`src/rtl/pipe_pkg.sv`:
```
// Shared definitions for the elastic pipeline stage: state encoding, main-entry
// update selector, default bubble payload and a saturating add for counters.
package pipe_pkg;

   typedef enum logic [1:0] {
      ST_EMPTY = 2'd0,
      ST_ONE   = 2'd1,
      ST_FULL  = 2'd2
   } state_e;

   typedef enum logic [1:0] {
      MAIN_HOLD  = 2'd0,
      MAIN_IN    = 2'd1,
      MAIN_SKID  = 2'd2,
      MAIN_CLEAR = 2'd3
   } main_sel_e;

   localparam logic [31:0] BUBBLE_DEFAULT = 32'h0000_0000;

   localparam int SAT_W = 64;

   // Adds inc to val, clamping the result at lim.
   function automatic logic [SAT_W-1:0] sat_add(
      input logic [SAT_W-1:0] val,
      input logic [SAT_W-1:0] inc,
      input logic [SAT_W-1:0] lim
   );
      logic [SAT_W-1:0] sum;
      sum = val + inc;
      if (sum > lim) begin
         return lim;
      end else begin
         return sum;
      end
   endfunction

endpackage

```
`src/rtl/pipe_stage_elastic_if.sv`:
```
// Handshake bundle between an upstream producer, the elastic stage and its consumer.
// master = environment side, slave = the stage itself.
interface pipe_stage_elastic_if #(
   parameter int PC_W   = 32,
   parameter int DATA_W = 32
);
   logic              In_Valid;
   logic              In_Ready;
   logic [PC_W-1:0]   In_PC;
   logic [DATA_W-1:0] In_Data;
   logic              Flush;
   logic              Out_Valid;
   logic              Out_Ready;
   logic [PC_W-1:0]   Out_PC;
   logic [DATA_W-1:0] Out_Data;
   logic [1:0]        Occupancy;

   modport master (
      output In_Valid, In_PC, In_Data, Flush, Out_Ready,
      input  In_Ready, Out_Valid, Out_PC, Out_Data, Occupancy
   );

   modport slave (
      input  In_Valid, In_PC, In_Data, Flush, Out_Ready,
      output In_Ready, Out_Valid, Out_PC, Out_Data, Occupancy
   );
endinterface

```
`src/rtl/pipe_perf_counter.sv`:
```
// Single saturating performance counter; adds i_inc each cycle, clears on reset only.
module pipe_perf_counter
   import pipe_pkg::*;
#(
   parameter int CNT_W = 16,
   parameter int INC_W = 2
)(
   input  logic             i_clk,
   input  logic             i_reset,
   input  logic [INC_W-1:0] i_inc,
   output logic [CNT_W-1:0] o_cnt
);
   logic [CNT_W-1:0] r_cnt;
   logic [CNT_W-1:0] w_cnt_nxt;

   assign w_cnt_nxt = CNT_W'(sat_add(SAT_W'(r_cnt), SAT_W'(i_inc), SAT_W'({CNT_W{1'b1}})));

   always_ff @(posedge i_clk) begin
      if (i_reset) begin
         r_cnt <= '0;
      end else begin
         r_cnt <= w_cnt_nxt;
      end
   end

   assign o_cnt = r_cnt;
endmodule

```
`src/rtl/pipe_stage_elastic.sv`:
```
// Elastic pipeline register with a 2-entry skid buffer and flush-to-bubble.
// Optional performance counters are enabled by defining PIPE_PERF_CNT_EN.
module pipe_stage_elastic
   import pipe_pkg::*;
#(
   parameter int                PC_W        = 32,
   parameter int                DATA_W      = 32,
   parameter logic [DATA_W-1:0] BUBBLE_DATA = DATA_W'(BUBBLE_DEFAULT)
`ifdef PIPE_PERF_CNT_EN
   ,
   parameter int                CNT_W       = 16
`endif
)(
   input  logic                Clk,
   input  logic                Reset,
   pipe_stage_elastic_if.slave bus
`ifdef PIPE_PERF_CNT_EN
   ,
   output logic [CNT_W-1:0]    Stall_Cnt,
   output logic [CNT_W-1:0]    Flush_Cnt
`endif
);
   state_e            r_state;
   state_e            w_state_nxt;
   main_sel_e         w_main_sel;
   logic              w_skid_load;
   logic              w_accept;
   logic              w_pop;
   logic              r_in_ready;
   logic [PC_W-1:0]   r_main_pc;
   logic [DATA_W-1:0] r_main_data;
   logic [PC_W-1:0]   r_skid_pc;
   logic [DATA_W-1:0] r_skid_data;

   assign w_accept = bus.In_Valid & r_in_ready;
   assign w_pop    = (r_state != ST_EMPTY) & bus.Out_Ready;

   // In_Ready is registered from the next state so Out_Ready never reaches it combinationally.
   always_ff @(posedge Clk) begin
      if (Reset) begin
         r_state    <= ST_EMPTY;
         r_in_ready <= 1'b0;
      end else begin
         r_state    <= w_state_nxt;
         r_in_ready <= (w_state_nxt != ST_FULL);
      end
   end

   always_comb begin
      w_state_nxt = r_state;
      w_main_sel  = MAIN_HOLD;
      w_skid_load = 1'b0;
      if (bus.Flush) begin
         w_state_nxt = ST_EMPTY;
         w_main_sel  = MAIN_CLEAR;
      end else begin
         case (r_state)
            ST_EMPTY: begin
               if (w_accept) begin
                  w_state_nxt = ST_ONE;
                  w_main_sel  = MAIN_IN;
               end else begin
                  w_state_nxt = ST_EMPTY;
               end
            end
            ST_ONE: begin
               if (w_accept && !w_pop) begin
                  w_state_nxt = ST_FULL;
                  w_skid_load = 1'b1;
               end else if (w_accept && w_pop) begin
                  w_state_nxt = ST_ONE;
                  w_main_sel  = MAIN_IN;
               end else if (w_pop) begin
                  w_state_nxt = ST_EMPTY;
                  w_main_sel  = MAIN_CLEAR;
               end else begin
                  w_state_nxt = ST_ONE;
               end
            end
            ST_FULL: begin
               if (w_pop) begin
                  w_state_nxt = ST_ONE;
                  w_main_sel  = MAIN_SKID;
               end else begin
                  w_state_nxt = ST_FULL;
               end
            end
            default: begin
               w_state_nxt = ST_EMPTY;
               w_main_sel  = MAIN_CLEAR;
            end
         endcase
      end
   end

   // Main entry drives Out_* directly; it reverts to the bubble pattern whenever it empties.
   always_ff @(posedge Clk) begin
      if (Reset) begin
         r_main_pc   <= '0;
         r_main_data <= BUBBLE_DATA;
      end else begin
         case (w_main_sel)
            MAIN_IN: begin
               r_main_pc   <= bus.In_PC;
               r_main_data <= bus.In_Data;
            end
            MAIN_SKID: begin
               r_main_pc   <= r_skid_pc;
               r_main_data <= r_skid_data;
            end
            MAIN_CLEAR: begin
               r_main_pc   <= '0;
               r_main_data <= BUBBLE_DATA;
            end
            default: begin
               r_main_pc   <= r_main_pc;
               r_main_data <= r_main_data;
            end
         endcase
      end
   end

   always_ff @(posedge Clk) begin
      if (Reset) begin
         r_skid_pc   <= '0;
         r_skid_data <= BUBBLE_DATA;
      end else if (w_skid_load) begin
         r_skid_pc   <= bus.In_PC;
         r_skid_data <= bus.In_Data;
      end else begin
         r_skid_pc   <= r_skid_pc;
         r_skid_data <= r_skid_data;
      end
   end

   assign bus.In_Ready  = r_in_ready;
   assign bus.Out_Valid = (r_state != ST_EMPTY);
   assign bus.Out_PC    = r_main_pc;
   assign bus.Out_Data  = r_main_data;
   assign bus.Occupancy = r_state;

`ifdef PIPE_PERF_CNT_EN
   logic [1:0] w_stall_inc;
   logic [1:0] w_flush_inc;

   // A flush discards every held entry plus the offered one, whether or not it was acceptable.
   assign w_stall_inc = {1'b0, (r_state != ST_EMPTY) & ~bus.Out_Ready};
   assign w_flush_inc = bus.Flush ? (2'(r_state) + {1'b0, bus.In_Valid}) : 2'd0;

   pipe_perf_counter #(.CNT_W(CNT_W), .INC_W(2)) u_stall_cnt (
      .i_clk   (Clk),
      .i_reset (Reset),
      .i_inc   (w_stall_inc),
      .o_cnt   (Stall_Cnt)
   );

   pipe_perf_counter #(.CNT_W(CNT_W), .INC_W(2)) u_flush_cnt (
      .i_clk   (Clk),
      .i_reset (Reset),
      .i_inc   (w_flush_inc),
      .o_cnt   (Flush_Cnt)
   );
`endif
endmodule

```
`src/flat_wrapper.sv`:
```
// flat-port wrapper written by rule: the top's interface ports become plain ports
module pipe_stage_elastic_flat import pipe_pkg::*;
#(
   parameter int                PC_W        = 32,
   parameter int                DATA_W      = 32,
   parameter logic [DATA_W-1:0] BUBBLE_DATA = DATA_W'(BUBBLE_DEFAULT)

)
  (Clk, Reset, bus_In_Valid, bus_In_PC, bus_In_Data, bus_Flush, bus_Out_Ready, bus_In_Ready, bus_Out_Valid, bus_Out_PC, bus_Out_Data, bus_Occupancy);
  pipe_stage_elastic_if #(.PC_W(PC_W), .DATA_W(DATA_W)) bus_i ();
  input  logic Clk;
  input  logic Reset;
  input wire logic [$bits(bus_i.In_Valid)-1:0] bus_In_Valid;
  input wire logic [$bits(bus_i.In_PC)-1:0] bus_In_PC;
  input wire logic [$bits(bus_i.In_Data)-1:0] bus_In_Data;
  input wire logic [$bits(bus_i.Flush)-1:0] bus_Flush;
  input wire logic [$bits(bus_i.Out_Ready)-1:0] bus_Out_Ready;
  output wire logic [$bits(bus_i.In_Ready)-1:0] bus_In_Ready;
  output wire logic [$bits(bus_i.Out_Valid)-1:0] bus_Out_Valid;
  output wire logic [$bits(bus_i.Out_PC)-1:0] bus_Out_PC;
  output wire logic [$bits(bus_i.Out_Data)-1:0] bus_Out_Data;
  output wire logic [$bits(bus_i.Occupancy)-1:0] bus_Occupancy;
  assign bus_i.In_Valid = bus_In_Valid;
  assign bus_i.In_PC = bus_In_PC;
  assign bus_i.In_Data = bus_In_Data;
  assign bus_i.Flush = bus_Flush;
  assign bus_i.Out_Ready = bus_Out_Ready;
  assign bus_In_Ready = bus_i.In_Ready;
  assign bus_Out_Valid = bus_i.Out_Valid;
  assign bus_Out_PC = bus_i.Out_PC;
  assign bus_Out_Data = bus_i.Out_Data;
  assign bus_Occupancy = bus_i.Occupancy;
  pipe_stage_elastic #(.PC_W(PC_W), .DATA_W(DATA_W), .BUBBLE_DATA(BUBBLE_DATA)) u_core (.Clk(Clk), .Reset(Reset), .bus(bus_i));
endmodule
```
`config.mk`:
```
export PLATFORM = ihp-sg13g2
export DESIGN_NAME = pipe_stage_elastic_flat
export DESIGN_NICKNAME = d
export VERILOG_FILES = /design/src/rtl/pipe_pkg.sv /design/src/rtl/pipe_stage_elastic_if.sv /design/src/rtl/pipe_perf_counter.sv /design/src/rtl/pipe_stage_elastic.sv /design/src/flat_wrapper.sv
export SDC_FILE = /design/constraint.sdc
export NUM_CORES = 1
export LEC_CHECK = 0
export BUFFER_PORTS_ARGS = -buffer_cell sg13g2_buf_4
export CAP_MARGIN = 20
export CORE_MARGIN = 20
export CORE_UTILIZATION = 47
export CTS_BUF_LIST = sg13g2_buf_8
export DETAILED_ROUTE_END_ITERATION = 8
export PLACE_DENSITY_LB_ADDON = 0.08
export REMOVE_ABC_BUFFERS = 1
export SKIP_LAST_GASP = 1
export SLEW_MARGIN = 20
export SYNTH_ARGS = -nofsm -noshare
export SYNTH_HDL_FRONTEND = slang
export SYNTH_SLANG_ARGS = --single-unit
```
`constraint.sdc`:
```
create_clock -name Clk -period 1.4 [get_ports Clk]
set_input_delay 0.07 -clock Clk [delete_from_list [all_inputs] [get_ports Clk]]
set_output_delay 0.07 -clock Clk [all_outputs]
set_load 0.05 [all_outputs]
```
==> flow_summary_export.csv, run 1 <==
group,metric,value,unit
final_layout,fin_util,68.2,%
setup_path,start_kind,"register",
drt,drc,0,
final_layout,layout.nets,1092,
timing,slew_headroom,90.2,%
setup_path,r2r-start,"u_core.bus.Occupancy[1]",
final_layout,regArea,6420,µm²
placed_design,gp_congestion,0.538,
clock_network,cts_max_level,5,
synthesis,synth_cell_types,22,
floorplan,die_height,200,µm
setup_path,required,1.56,ns
synthesis,synth-warning-count,1,
synthesis,synth_top_area_share,53.1,%
grt,grt_max_degree,17,
clock_network,clk_path_buf_depth,3,
synthesis,synthesis.area,12100,µm²
timing,slew_violations,0,
setup_path,r2r_slack,0.09,ns
clock_network,clock-root-buffer,"buf_8",
drt,drt_iter0_markers,212,
grt,track_usage,8.59,%
grt,grt_pass1_wl,39600,µm
synthesis,yosys_register_bits,131,
grt,grt_pass1_vias,6010,
setup_path,endpoint_kind,"register",
floorplan,taps,0,
drt,final_antenna_net_count,0,
setup_path,worstPathArrival,1.48,ns
clock_network,clk_latency,0.30,ns
floorplan,core_area,24800,µm²
drt,totalWireLength,25500,µm
drt,viasPerCell,5.36,
hold_path,hold_start,"bus_In_Valid",
placed_design,io_buffers,136,
final_layout,fill_cells,1161,
outcome,failed_checks,"max-fanout violations",
hold_path,hp-class,"in -> reg",
run,drv_cap,0,
synthesis,synth_top_cells_by_area,"dfrbpq_1 (53%), a21oi_2 (7.2%), nand3b_1 (6.9%)",
grt,antenna_found_initial,0,
timing,setup_viol,0,
floorplan,initial_core_util,48.8,%
timing,tightest_slew,0.247,ns
timing,drv_fanout,1,
timing,hold_viol,0,
final_layout,multi_input_area,4380,µm²
final_layout,diodes,0,
setup_path,reg2reg_depth,7,
final_layout,final_area,16900,µm²
synthesis,syn_avg_cell_area,20.2,µm²
clock_network,cts_sinks,131,
hold_path,min_delay_path_depth,6,
drt,vias,5484,
power,ir_worst_vdd,0.00669,V
timing,clock-skew-final,0.00517,ns
timing,rsz0062_at_grt,"yes",
outcome,status,"finished, violations left",
final_layout,layout_common_cells,"buf_4 (139), tiehi (131), dfrbpq_1 (130)",
floorplan,die_w,200,µm
grt,grt_remaining_overflow,0,
setup_path,path_class,"reg -> reg",
synthesis,yosysSeqAreaShare,53.1,%
power,p_leak,0.628,µW
placed_design,placed_area,14600,µm²
setup_path,critical_path.max_fanout,8,
timing,timing.final.crit_share,93.8,%
placed_design,place_inst,904,
clock_network,tritoncts,"built",
final_layout,drive_gt1_share,33.4,%
drt,dr.pass1.iters,4,
clock_network,clk_pin_slew,0.02,ns
final_layout,fin_cells,1024,
power,power_density,571,nW/µm²
floorplan,ioPinCount,137,
placed_design,dpl.hpwl,19800,µm
clock_network,cts_made_buffers,49,
floorplan,die_area,40200,µm²
floorplan,rows,41,
setup_path,r2r_end,"u_core.bus.Out_PC[25]",
final_layout,synthToLayoutAreaGrowth,39.6,%
drt,wl_per_cell,24.9,µm
hold_path,hold_path_end,"u_core.r_skid_data[28]",
synthesis,synthCells,598,
final_layout,final_common_cell,"buf_4",
synthesis,synth_top_area_cell,"dfrbpq_1",
timing,fmax,761,MHz
timing,fin_crit,1.31,ns
[layer usage]
| metal | wire length (µm) | vias up | track usage (%) |
|---|---|---|---|
| Metal2 | 14000 | 2474 | 21.5 |
| Metal4 | 266 | 0 | 0.0445 |
| Metal5 | 0 | - | 0 |
| Metal1 | - | 2948 | - |
| Metal3 | 11300 | 62 | 13.7 |
[area by class of cell]
type	count	area share [%]
Inverter	3	0.0967
Timing Repair Buffer	303	23.4
Clock inverter	3	0.0967
Tie cell	131	5.63
Multi-Input combinational cell	404	25.9
Sequential cell	131	38.0
Clock buffer	49	6.84
[cell families after synthesis]
group / synth area share, %
and+or+nand+nor: 17.6
AOI/OAI and AO/OA: 18.3
DFF: 53.1
buffers and inverters: 10.7
muxes: 0.315
other: 0.0600
[worst max-delay path, cell delays in order (launching register included)]
cell      delay (ns)
dfrbpq_1        0.22
nand3b_1        0.16
buf_1           0.15
nor3_2          0.21
buf_8           0.14
buf_2           0.11
a22oi_1         0.08
a21oi_1         0.10
[flip-flops by register name (all words and copies together) (netlist names)]
register	count
u_core.bus.Out_PC	32
u_core.r_skid_pc	32
u_core.bus.In_Ready	1
u_core.bus.Occupancy	2
u_core.bus.Out_Data	32
u_core.r_skid_data	32
[cell usage after synthesis (all sizes together)]
cell	instances
buf	59
tiehi	1
dfrbpq	131
nand3b	66
nor3	4
nor4	1
nor2	2
a21oi	129
a22oi	66
nand2	132
nor2b	2
mux2	2
inv	3
[where the power goes]
| part | switching [µW] | internal, µW | total, µW |
|---|---|---|---|
| registers | 19.6 | 5130 | 5150 |
| logic | 337 | 357 | 694 |
| clock network | 1230 | 2560 | 3790 |
[per-stage QoR]
stage	total power [µW]	setup WS (ns)	hold slack (ns)	setup TNS [ns]
2_1_floorplan	5450	-1.97	0.120	-163.14
5_1_grt	9920	-0.00158	0.169	-0.00158
3_3_place_gp	5750	0.122	0.238	0
6_report	9640	0.0864	0.170	0
4_1_cts	9680	0.0568	0.156	0
3_5_place_dp	5760	-0.140	0.242	-1.06
[worst max path at each step]
stage	startpoint	to	cells past startpoint
4_1_cts	u_core.bus.Occupancy[1]	u_core.bus.Out_Data[22]	8
6_report	u_core.bus.Occupancy[1]	u_core.bus.Out_PC[25]	7
2_1_floorplan	u_core.bus.In_Ready	u_core.r_skid_data[2]	4
3_5_place_dp	u_core.bus.Occupancy[1]	u_core.r_skid_pc[9]	7
3_3_place_gp	u_core.bus.Occupancy[1]	u_core.bus.Out_Data[22]	6
5_1_grt	u_core.bus.Occupancy[1]	u_core.r_skid_pc[1]	7
[what timing repair did]
| action | 4_1_cts | 5_1_grt |
|---|---|---|
| hold endpoints to repair | 121 | 0 |
| pin swaps | 0 | 2 |
| resized for setup | 1 | 8 |
| setup buffers | 1 | 0 |
| endpoints found under the setup margin | 8 | 18 |
| hold buffers | 67 | 0 |
| gates cloned | 0 | 0 |
(Power assumes the default switching activity.)
==> run 2: changes to the inputs <==
Settings changed: ABC_AREA set to 1, GPL_ROUTABILITY_DRIVEN set to 0.
==> run 2 against run 1 <==
Effect of this change: the flow still finishes with violations (max-fanout violations); global-route usage down 0.25 points; via count increased by 10%; count of clock-buffer cells in the layout did not move; core utilization grew 0.61 points; combinational power is 26% higher; critical path depth up 4; cell area up 4.6%; wire length fell by 1.0%; largest power group unchanged; highest routed layer is now Metal5.
==> flow_summary_export.csv, run 2 <==
group,metric,value,unit
outcome,status,"finished, violations left",
outcome,failed_checks,"max-fanout violations",
timing,fmax,779,MHz
drt,wl_per_cell,20.5,µm
timing,tightest_slew,0.254,ns
placed_design,place_inst,1111,
setup_path,path_class,"reg -> reg",
timing,timing.final.crit_share,91.7,%
grt,grt_max_degree,17,
grt,grt-busiest-layer,"Metal2",
power,intPower,8160,µW
final_layout,drive_gt1_share,25.5,%
power,power,9900,µW
clock_network,clk_pin_slew,0.02,ns
final_layout,layout.nets,1301,
drt,drc,0,
power,seqPwrFrac,52.7,%
power,p_switching,1740,µW
drt,dr.pass1.iters,4,
power,power_density,561,nW/µm²
setup_path,endpoint_kind,"register",
grt,track_usage,8.35,%
drt,drt_iter0_markers,235,
grt,grt_remaining_overflow,0,
grt,grtUsagemetal4,0,%
synthesis,synthCells,809,
synthesis,synth_most_common_cell,"nand2_1",
synthesis,synth-warning-count,1,
hold_path,hp-class,"in -> reg",
power,p_comb_share,8.9,%
clock_network,clk_latency,0.30,ns
clock_network,cts_sinks,131,
setup_path,required,1.58,ns
synthesis,syn_avg_cell_area,15.3,µm²
timing,hold_viol,0,
power,swShare,17.6,%
floorplan,initial_core_util,48.1,%
synthesis,synthesis.area,12400,µm²
setup_path,worstPathArrival,1.46,ns
power,p_leak,0.636,µW
synthesis,synthFlopType,"dfrbpq_1",
timing,layout_setup_ws,0.116,ns
grt,grt_pass1_wl,40200,µm
timing,slew_headroom,89.9,%
clock_network,clock-root-buffer,"buf_8",
grt,grtUsagemetal2,20.7,%
power,ir_worst_vdd,0.0163,V
synthesis,synth_top_area_share,51.9,%
run,drv_cap,0,
floorplan,die_area,40900,µm²
clock_network,cts_max_level,5,
final_layout,synthToLayoutAreaGrowth,42.9,%
timing,slew_violations,0,
timing,rsz0062_at_grt,"no",
setup_path,start_kind,"register",
final_layout,fin_cells,1233,
floorplan,die_w,202,µm
drt,viasPerCell,4.90,
timing,clock-skew-final,0.00672,ns
drt,final_antenna_net_count,0,
floorplan,ioPinCount,137,
drt,vias,6042,
timing,fin_crit,1.28,ns
clock_network,clk_path_buf_depth,3,
synthesis,yosysSeqAreaShare,51.9,%
synthesis,synth_cell_types,21,
synthesis,yosys_register_bits,131,
setup_path,r2r_slack,0.12,ns
placed_design,dpl.hpwl,19400,µm
clock_network,cts_made_buffers,49,
final_layout,layout_common_cells,"nand2_1 (174), buf_4 (146), dfrbpq_1 (131), tiehi (131), a21oi_1 (87)",
placed_design,pre_cts_ws,0.000329,ns
grt,grt_pass1_vias,6328,
floorplan,die_height,202,µm
power,power_frac_clock,38.4,%
placed_design,io_buffers,136,
grt,antenna_found_initial,0,
floorplan,core_area,25700,µm²
final_layout,final_common_cell,"nand2_1",
grt,grtUsagemetal3,13.5,%
final_layout,diodes,0,
synthesis,synth_top_area_cell,"dfrbpq_1",
timing,drv_fanout,1,
clock_network,tritoncts,"built",
drt,totalWireLength,25300,µm
floorplan,taps,0,
setup_path,critical_path.max_fanout,8,
timing,setup_viol,0,
synthesis,synth_top_cells_by_area,"dfrbpq_1 (52%), nand2_1 (10%), a21oi_1 (6.4%)",
floorplan,rows,42,
synthesis,synth_common_cells,"nand2_1 (174), dfrbpq_1 (131), a21oi_1 (87)",
[run 2: power by group through the flow]
stage	logic, µW	registers, µW	clock network (µW)
6_report	877	5220	3800
5_1_grt	954	5230	4040
4_1_cts	877	5220	3850
3_5_place_dp	758	5260	0
3_3_place_gp	754	5260	0
2_1_floorplan	286	5380	0
[run 2: layout make-up]
| type | count | area [µm²] |
|---|---|---|
| multi-input cells | 541 | 4740 |
| flip-flops and latches | 131 | 6420 |
| clock buffers | 49 | 1160 |
| repair buffers | 303 | 3960 |
| inverters | 75 | 417 |
| clock inverters | 3 | 16.3 |
| fillers | 1277 | 8020 |
| tie cells | 131 | 951 |
[run 2: layer usage]
layer | up-vias | share of wire, % | wire length (µm)
Metal3 | 70 | 44 | 11200
Metal1 | 3387 | - | -
Metal5 | - | 0.079 | 20
Metal2 | 2582 | 53 | 13500
Metal4 | 3 | 2.3 | 588
[run 2: logic make-up after synthesis]
family / Yosys count / share of synthesized area [%]
and+or+nand+nor: 390 / 27.3
AOI/OAI and AO/OA: 151 / 11.1
buffers and inverters: 136 / 9.66
DFF: 131 / 51.9
other: 1 / 0.0587
[run 2: worst max-delay path, cell delays in order, from the launching register on]
cell      delay [ns]
dfrbpq_1        0.24
inv_2           0.07
nand2_1         0.04
nor2b_1         0.06
nor2_2          0.11
buf_2           0.11
buf_2           0.13
buf_2           0.16
nand3_1         0.12
nand2_1         0.05
nor2_1          0.04
nor2_2          0.04
[run 2: through the flow]
step                util [%]  instance area [µm²]  TNS [ns]  hold slack [ns]
global placement        59.8                15400         0            0.251
detailed placement      59.9                15400         0            0.254
finish                  68.8                17700         0           0.0595
global route            68.8                17700         0           0.0545
floorplan                  -                12500   -203.54            0.123
CTS                     68.7                17600         0           0.0346
[run 2: final timing paths]
kind,startpoint,end,depth (start not counted)
setup / recovery,u_core.bus.Occupancy[0],u_core.bus.Out_PC[3],11
setup reg to reg,u_core.bus.Occupancy[0],u_core.bus.Out_PC[3],11
hold reg to reg,u_core.r_skid_pc[10],u_core.r_skid_pc[10],2
hold / removal,bus_Out_Ready,u_core.bus.Occupancy[1],4
[run 2: what timing repair did]
| action | 4_1_cts | 5_1_grt |
|---|---|---|
| setup endpoints to repair | 1 | 6 |
| endpoints found under the hold margin | 69 | 0 |
| pin swaps | 0 | 1 |
| hold buffers | 66 | 0 |
| setup buffers | 2 | 2 |
| resized for setup | 0 | 2 |
==> run 3: changes to the inputs <==
Clock period 1.4 ns to 1.34 ns, I/O delays scaled along.
==> run 3 against run 2 <==
Effect of this change: the run still ends with max-fanout violations unresolved; worst setup slack got worse by 0.0078 ns; power increased by 4.6%; hold slack improved by 0.0075 ns; flip-flop and latch count unchanged; sequential share of layout area decreased by 0.091 points; die area unchanged; clock power increased by 4%; cell area increased by 0.31%; global-route usage increased by 0.11 points.
==> flow_summary_export.csv, run 3 (same netlist as run 2, synthesis figures left out) <==
group,metric,value,unit
drt,dr.pass1.iters,4,
outcome,failed_checks,"max-fanout violations",
placed_design,place_inst,1116,
grt,antenna_found_initial,0,
setup_path,critical_path.max_fanout,8,
setup_path,endpoint_kind,"register",
drt,totalWireLength,25600,µm
final_layout,layout_common_cells,"nand2_1 (174), buf_4 (143), tiehi (131)",
final_layout,fin_util,69.0,%
placed_design,dpl.hpwl,19500,µm
floorplan,die_height,202,µm
drt,viasPerCell,4.86,
run,drv_cap,0,
floorplan,core_area,25700,µm²
final_layout,final_common_cell,"nand2_1",
setup_path,r2r-start,"u_core.bus.Occupancy[1]",
floorplan,rows,42,
drt,drt_iter0_markers,269,
drt,final_antenna_net_count,0,
timing,layout_setup_ws,0.108,ns
floorplan,die_w,202,µm
grt,grtUsagemetal2,21.2,%
setup_path,required,1.52,ns
floorplan,initial_core_util,48.1,%
outcome,status,"finished, violations left",
power,power_density,584,nW/µm²
timing,hold_viol,0,
final_layout,final_area,17700,µm²
hold_path,hold_start,"bus_Out_Ready",
power,p_leak,0.637,µW
timing,fmax,812,MHz
setup_path,crit_start,"u_core.bus.Occupancy[1]",
timing,setup_viol,0,
hold_path,hold_path_end,"u_core.bus.Occupancy[1]",
clock_network,cts_max_level,5,
placed_design,io_buffers,136,
clock_network,clk_path_buf_depth,3,
setup_path,reg2reg_depth,11,
hold_path,min_delay_path_depth,4,
clock_network,clk_pin_slew,0.02,ns
clock_network,tritoncts,"built",
clock_network,clock-root-buffer,"buf_8",
grt,grtUsagemetal4,0,%
floorplan,die_area,40900,µm²
timing,drv_fanout,1,
setup_path,r2r_end,"u_core.bus.Out_Data[0]",
floorplan,ioPinCount,137,
hold_path,hp-class,"in -> reg",
timing,slew_violations,0,
final_layout,fin_cells,1236,
clock_network,cts_sinks,131,
timing,rsz0062_at_grt,"no",
timing,clock-skew-final,0.00554,ns
grt,grt-busiest-layer,"Metal2",
grt,grt_pass1_wl,40600,µm
timing,slew_headroom,87.6,%
grt,grt_max_degree,17,
clock_network,cts_made_buffers,49,
drt,wl_per_cell,20.7,µm
grt,grt_remaining_overflow,0,
grt,track_usage,8.45,%
timing,timing.final.crit_share,91.9,%
grt,grtUsagemetal3,13.5,%
setup_path,r2r_slack,0.11,ns
setup_path,worstPathArrival,1.41,ns
setup_path,path_class,"reg -> reg",
drt,drc,0,
power,ir_worst_vdd,0.00918,V
clock_network,clk_latency,0.30,ns
final_layout,synthToLayoutAreaGrowth,43.3,%
placed_design,pre_cts_ws,0.0652,ns
drt,vias,6007,
placed_design,placed_area,15400,µm²
timing,tightest_slew,0.310,ns
power,power,10400,µW
floorplan,taps,0,
final_layout,diodes,0,
timing,fin_crit,1.23,ns
final_layout,layout.nets,1304,
final_layout,drive_gt1_share,25.7,%
setup_path,start_kind,"register",
grt,grt_pass1_vias,6294,
==> run 3: cell count changes in the layout (fill, tap and decap cells not counted), sizes merged <==
cell / before / now
buf: 286 / 289
==> run 3: final cells by class <==
class                           count  area [µm²]
Clock inverter                      3        16.3
Multi-Input combinational cell    541        4740
Sequential cell                   131        6420
Inverter                           75         419
Timing Repair Buffer              306        4010
Clock buffer                       49        1160
Fill cell                        1259        7960
Tie cell                          131         951
==> run 3: per-layer routing <==
| layer | vias to the layer above | routed length (µm) | part of all wire, % |
|---|---|---|---|
| Metal1 | 3402 | - | - |
| Metal2 | 2545 | 14300 | 56 |
| Metal3 | 58 | 10900 | 43 |
| Metal4 | 2 | 340 | 1.3 |
| Metal5 | - | 27 | 0.11 |
==> run 3: worst max-delay path, cell delays in order, from the launching register on <==
cell	delay [ns]
dfrbpq_2	0.22
inv_1	0.05
nand3_1	0.04
nand2_1	0.08
nor2_2	0.14
inv_2	0.05
nand2_2	0.06
buf_8	0.09
buf_2	0.16
nor2b_2	0.05
nor2_1	0.11
nor2_2	0.05
==> run 3: worst max path at each step <==
stage	endpoint	slack (ns)	cells after the start
final	u_core.bus.Out_Data[0]	0.11	11
after global routing	u_core.bus.Out_Data[0]	0.005	12
after CTS	u_core.bus.Out_PC[6]	0.04	9
after detailed placement	u_core.bus.Out_PC[6]	0.07	9
after global placement	u_core.bus.Out_Data[12]	0.09	9
after floorplan	u_core.r_skid_data[0]	-2.33	6
==> run 3: timing repair <==
action | CTS | global route
gates resized for setup | 0 | 7
endpoints found under the hold margin | 67 | 0
setup buffers | 0 | 2
hold buffers | 66 | 0
endpoints found under the setup margin | 0 | 47
==> run 3: stage by stage <==
step	hold WS [ns]	TNS, ns
2_1_floorplan	0.120	-211.34
5_1_grt	0.0683	0
3_5_place_dp	0.244	0
6_report	0.0670	0
3_3_place_gp	0.244	0
4_1_cts	0.0399	0
==> run 3: power breakdown <==
group / switching [µW] / internal (µW) / total, µW
Combinational: 486 / 439 / 926
Clock: 1300 / 2670 / 3970
Sequential: 36.1 / 5420 / 5460
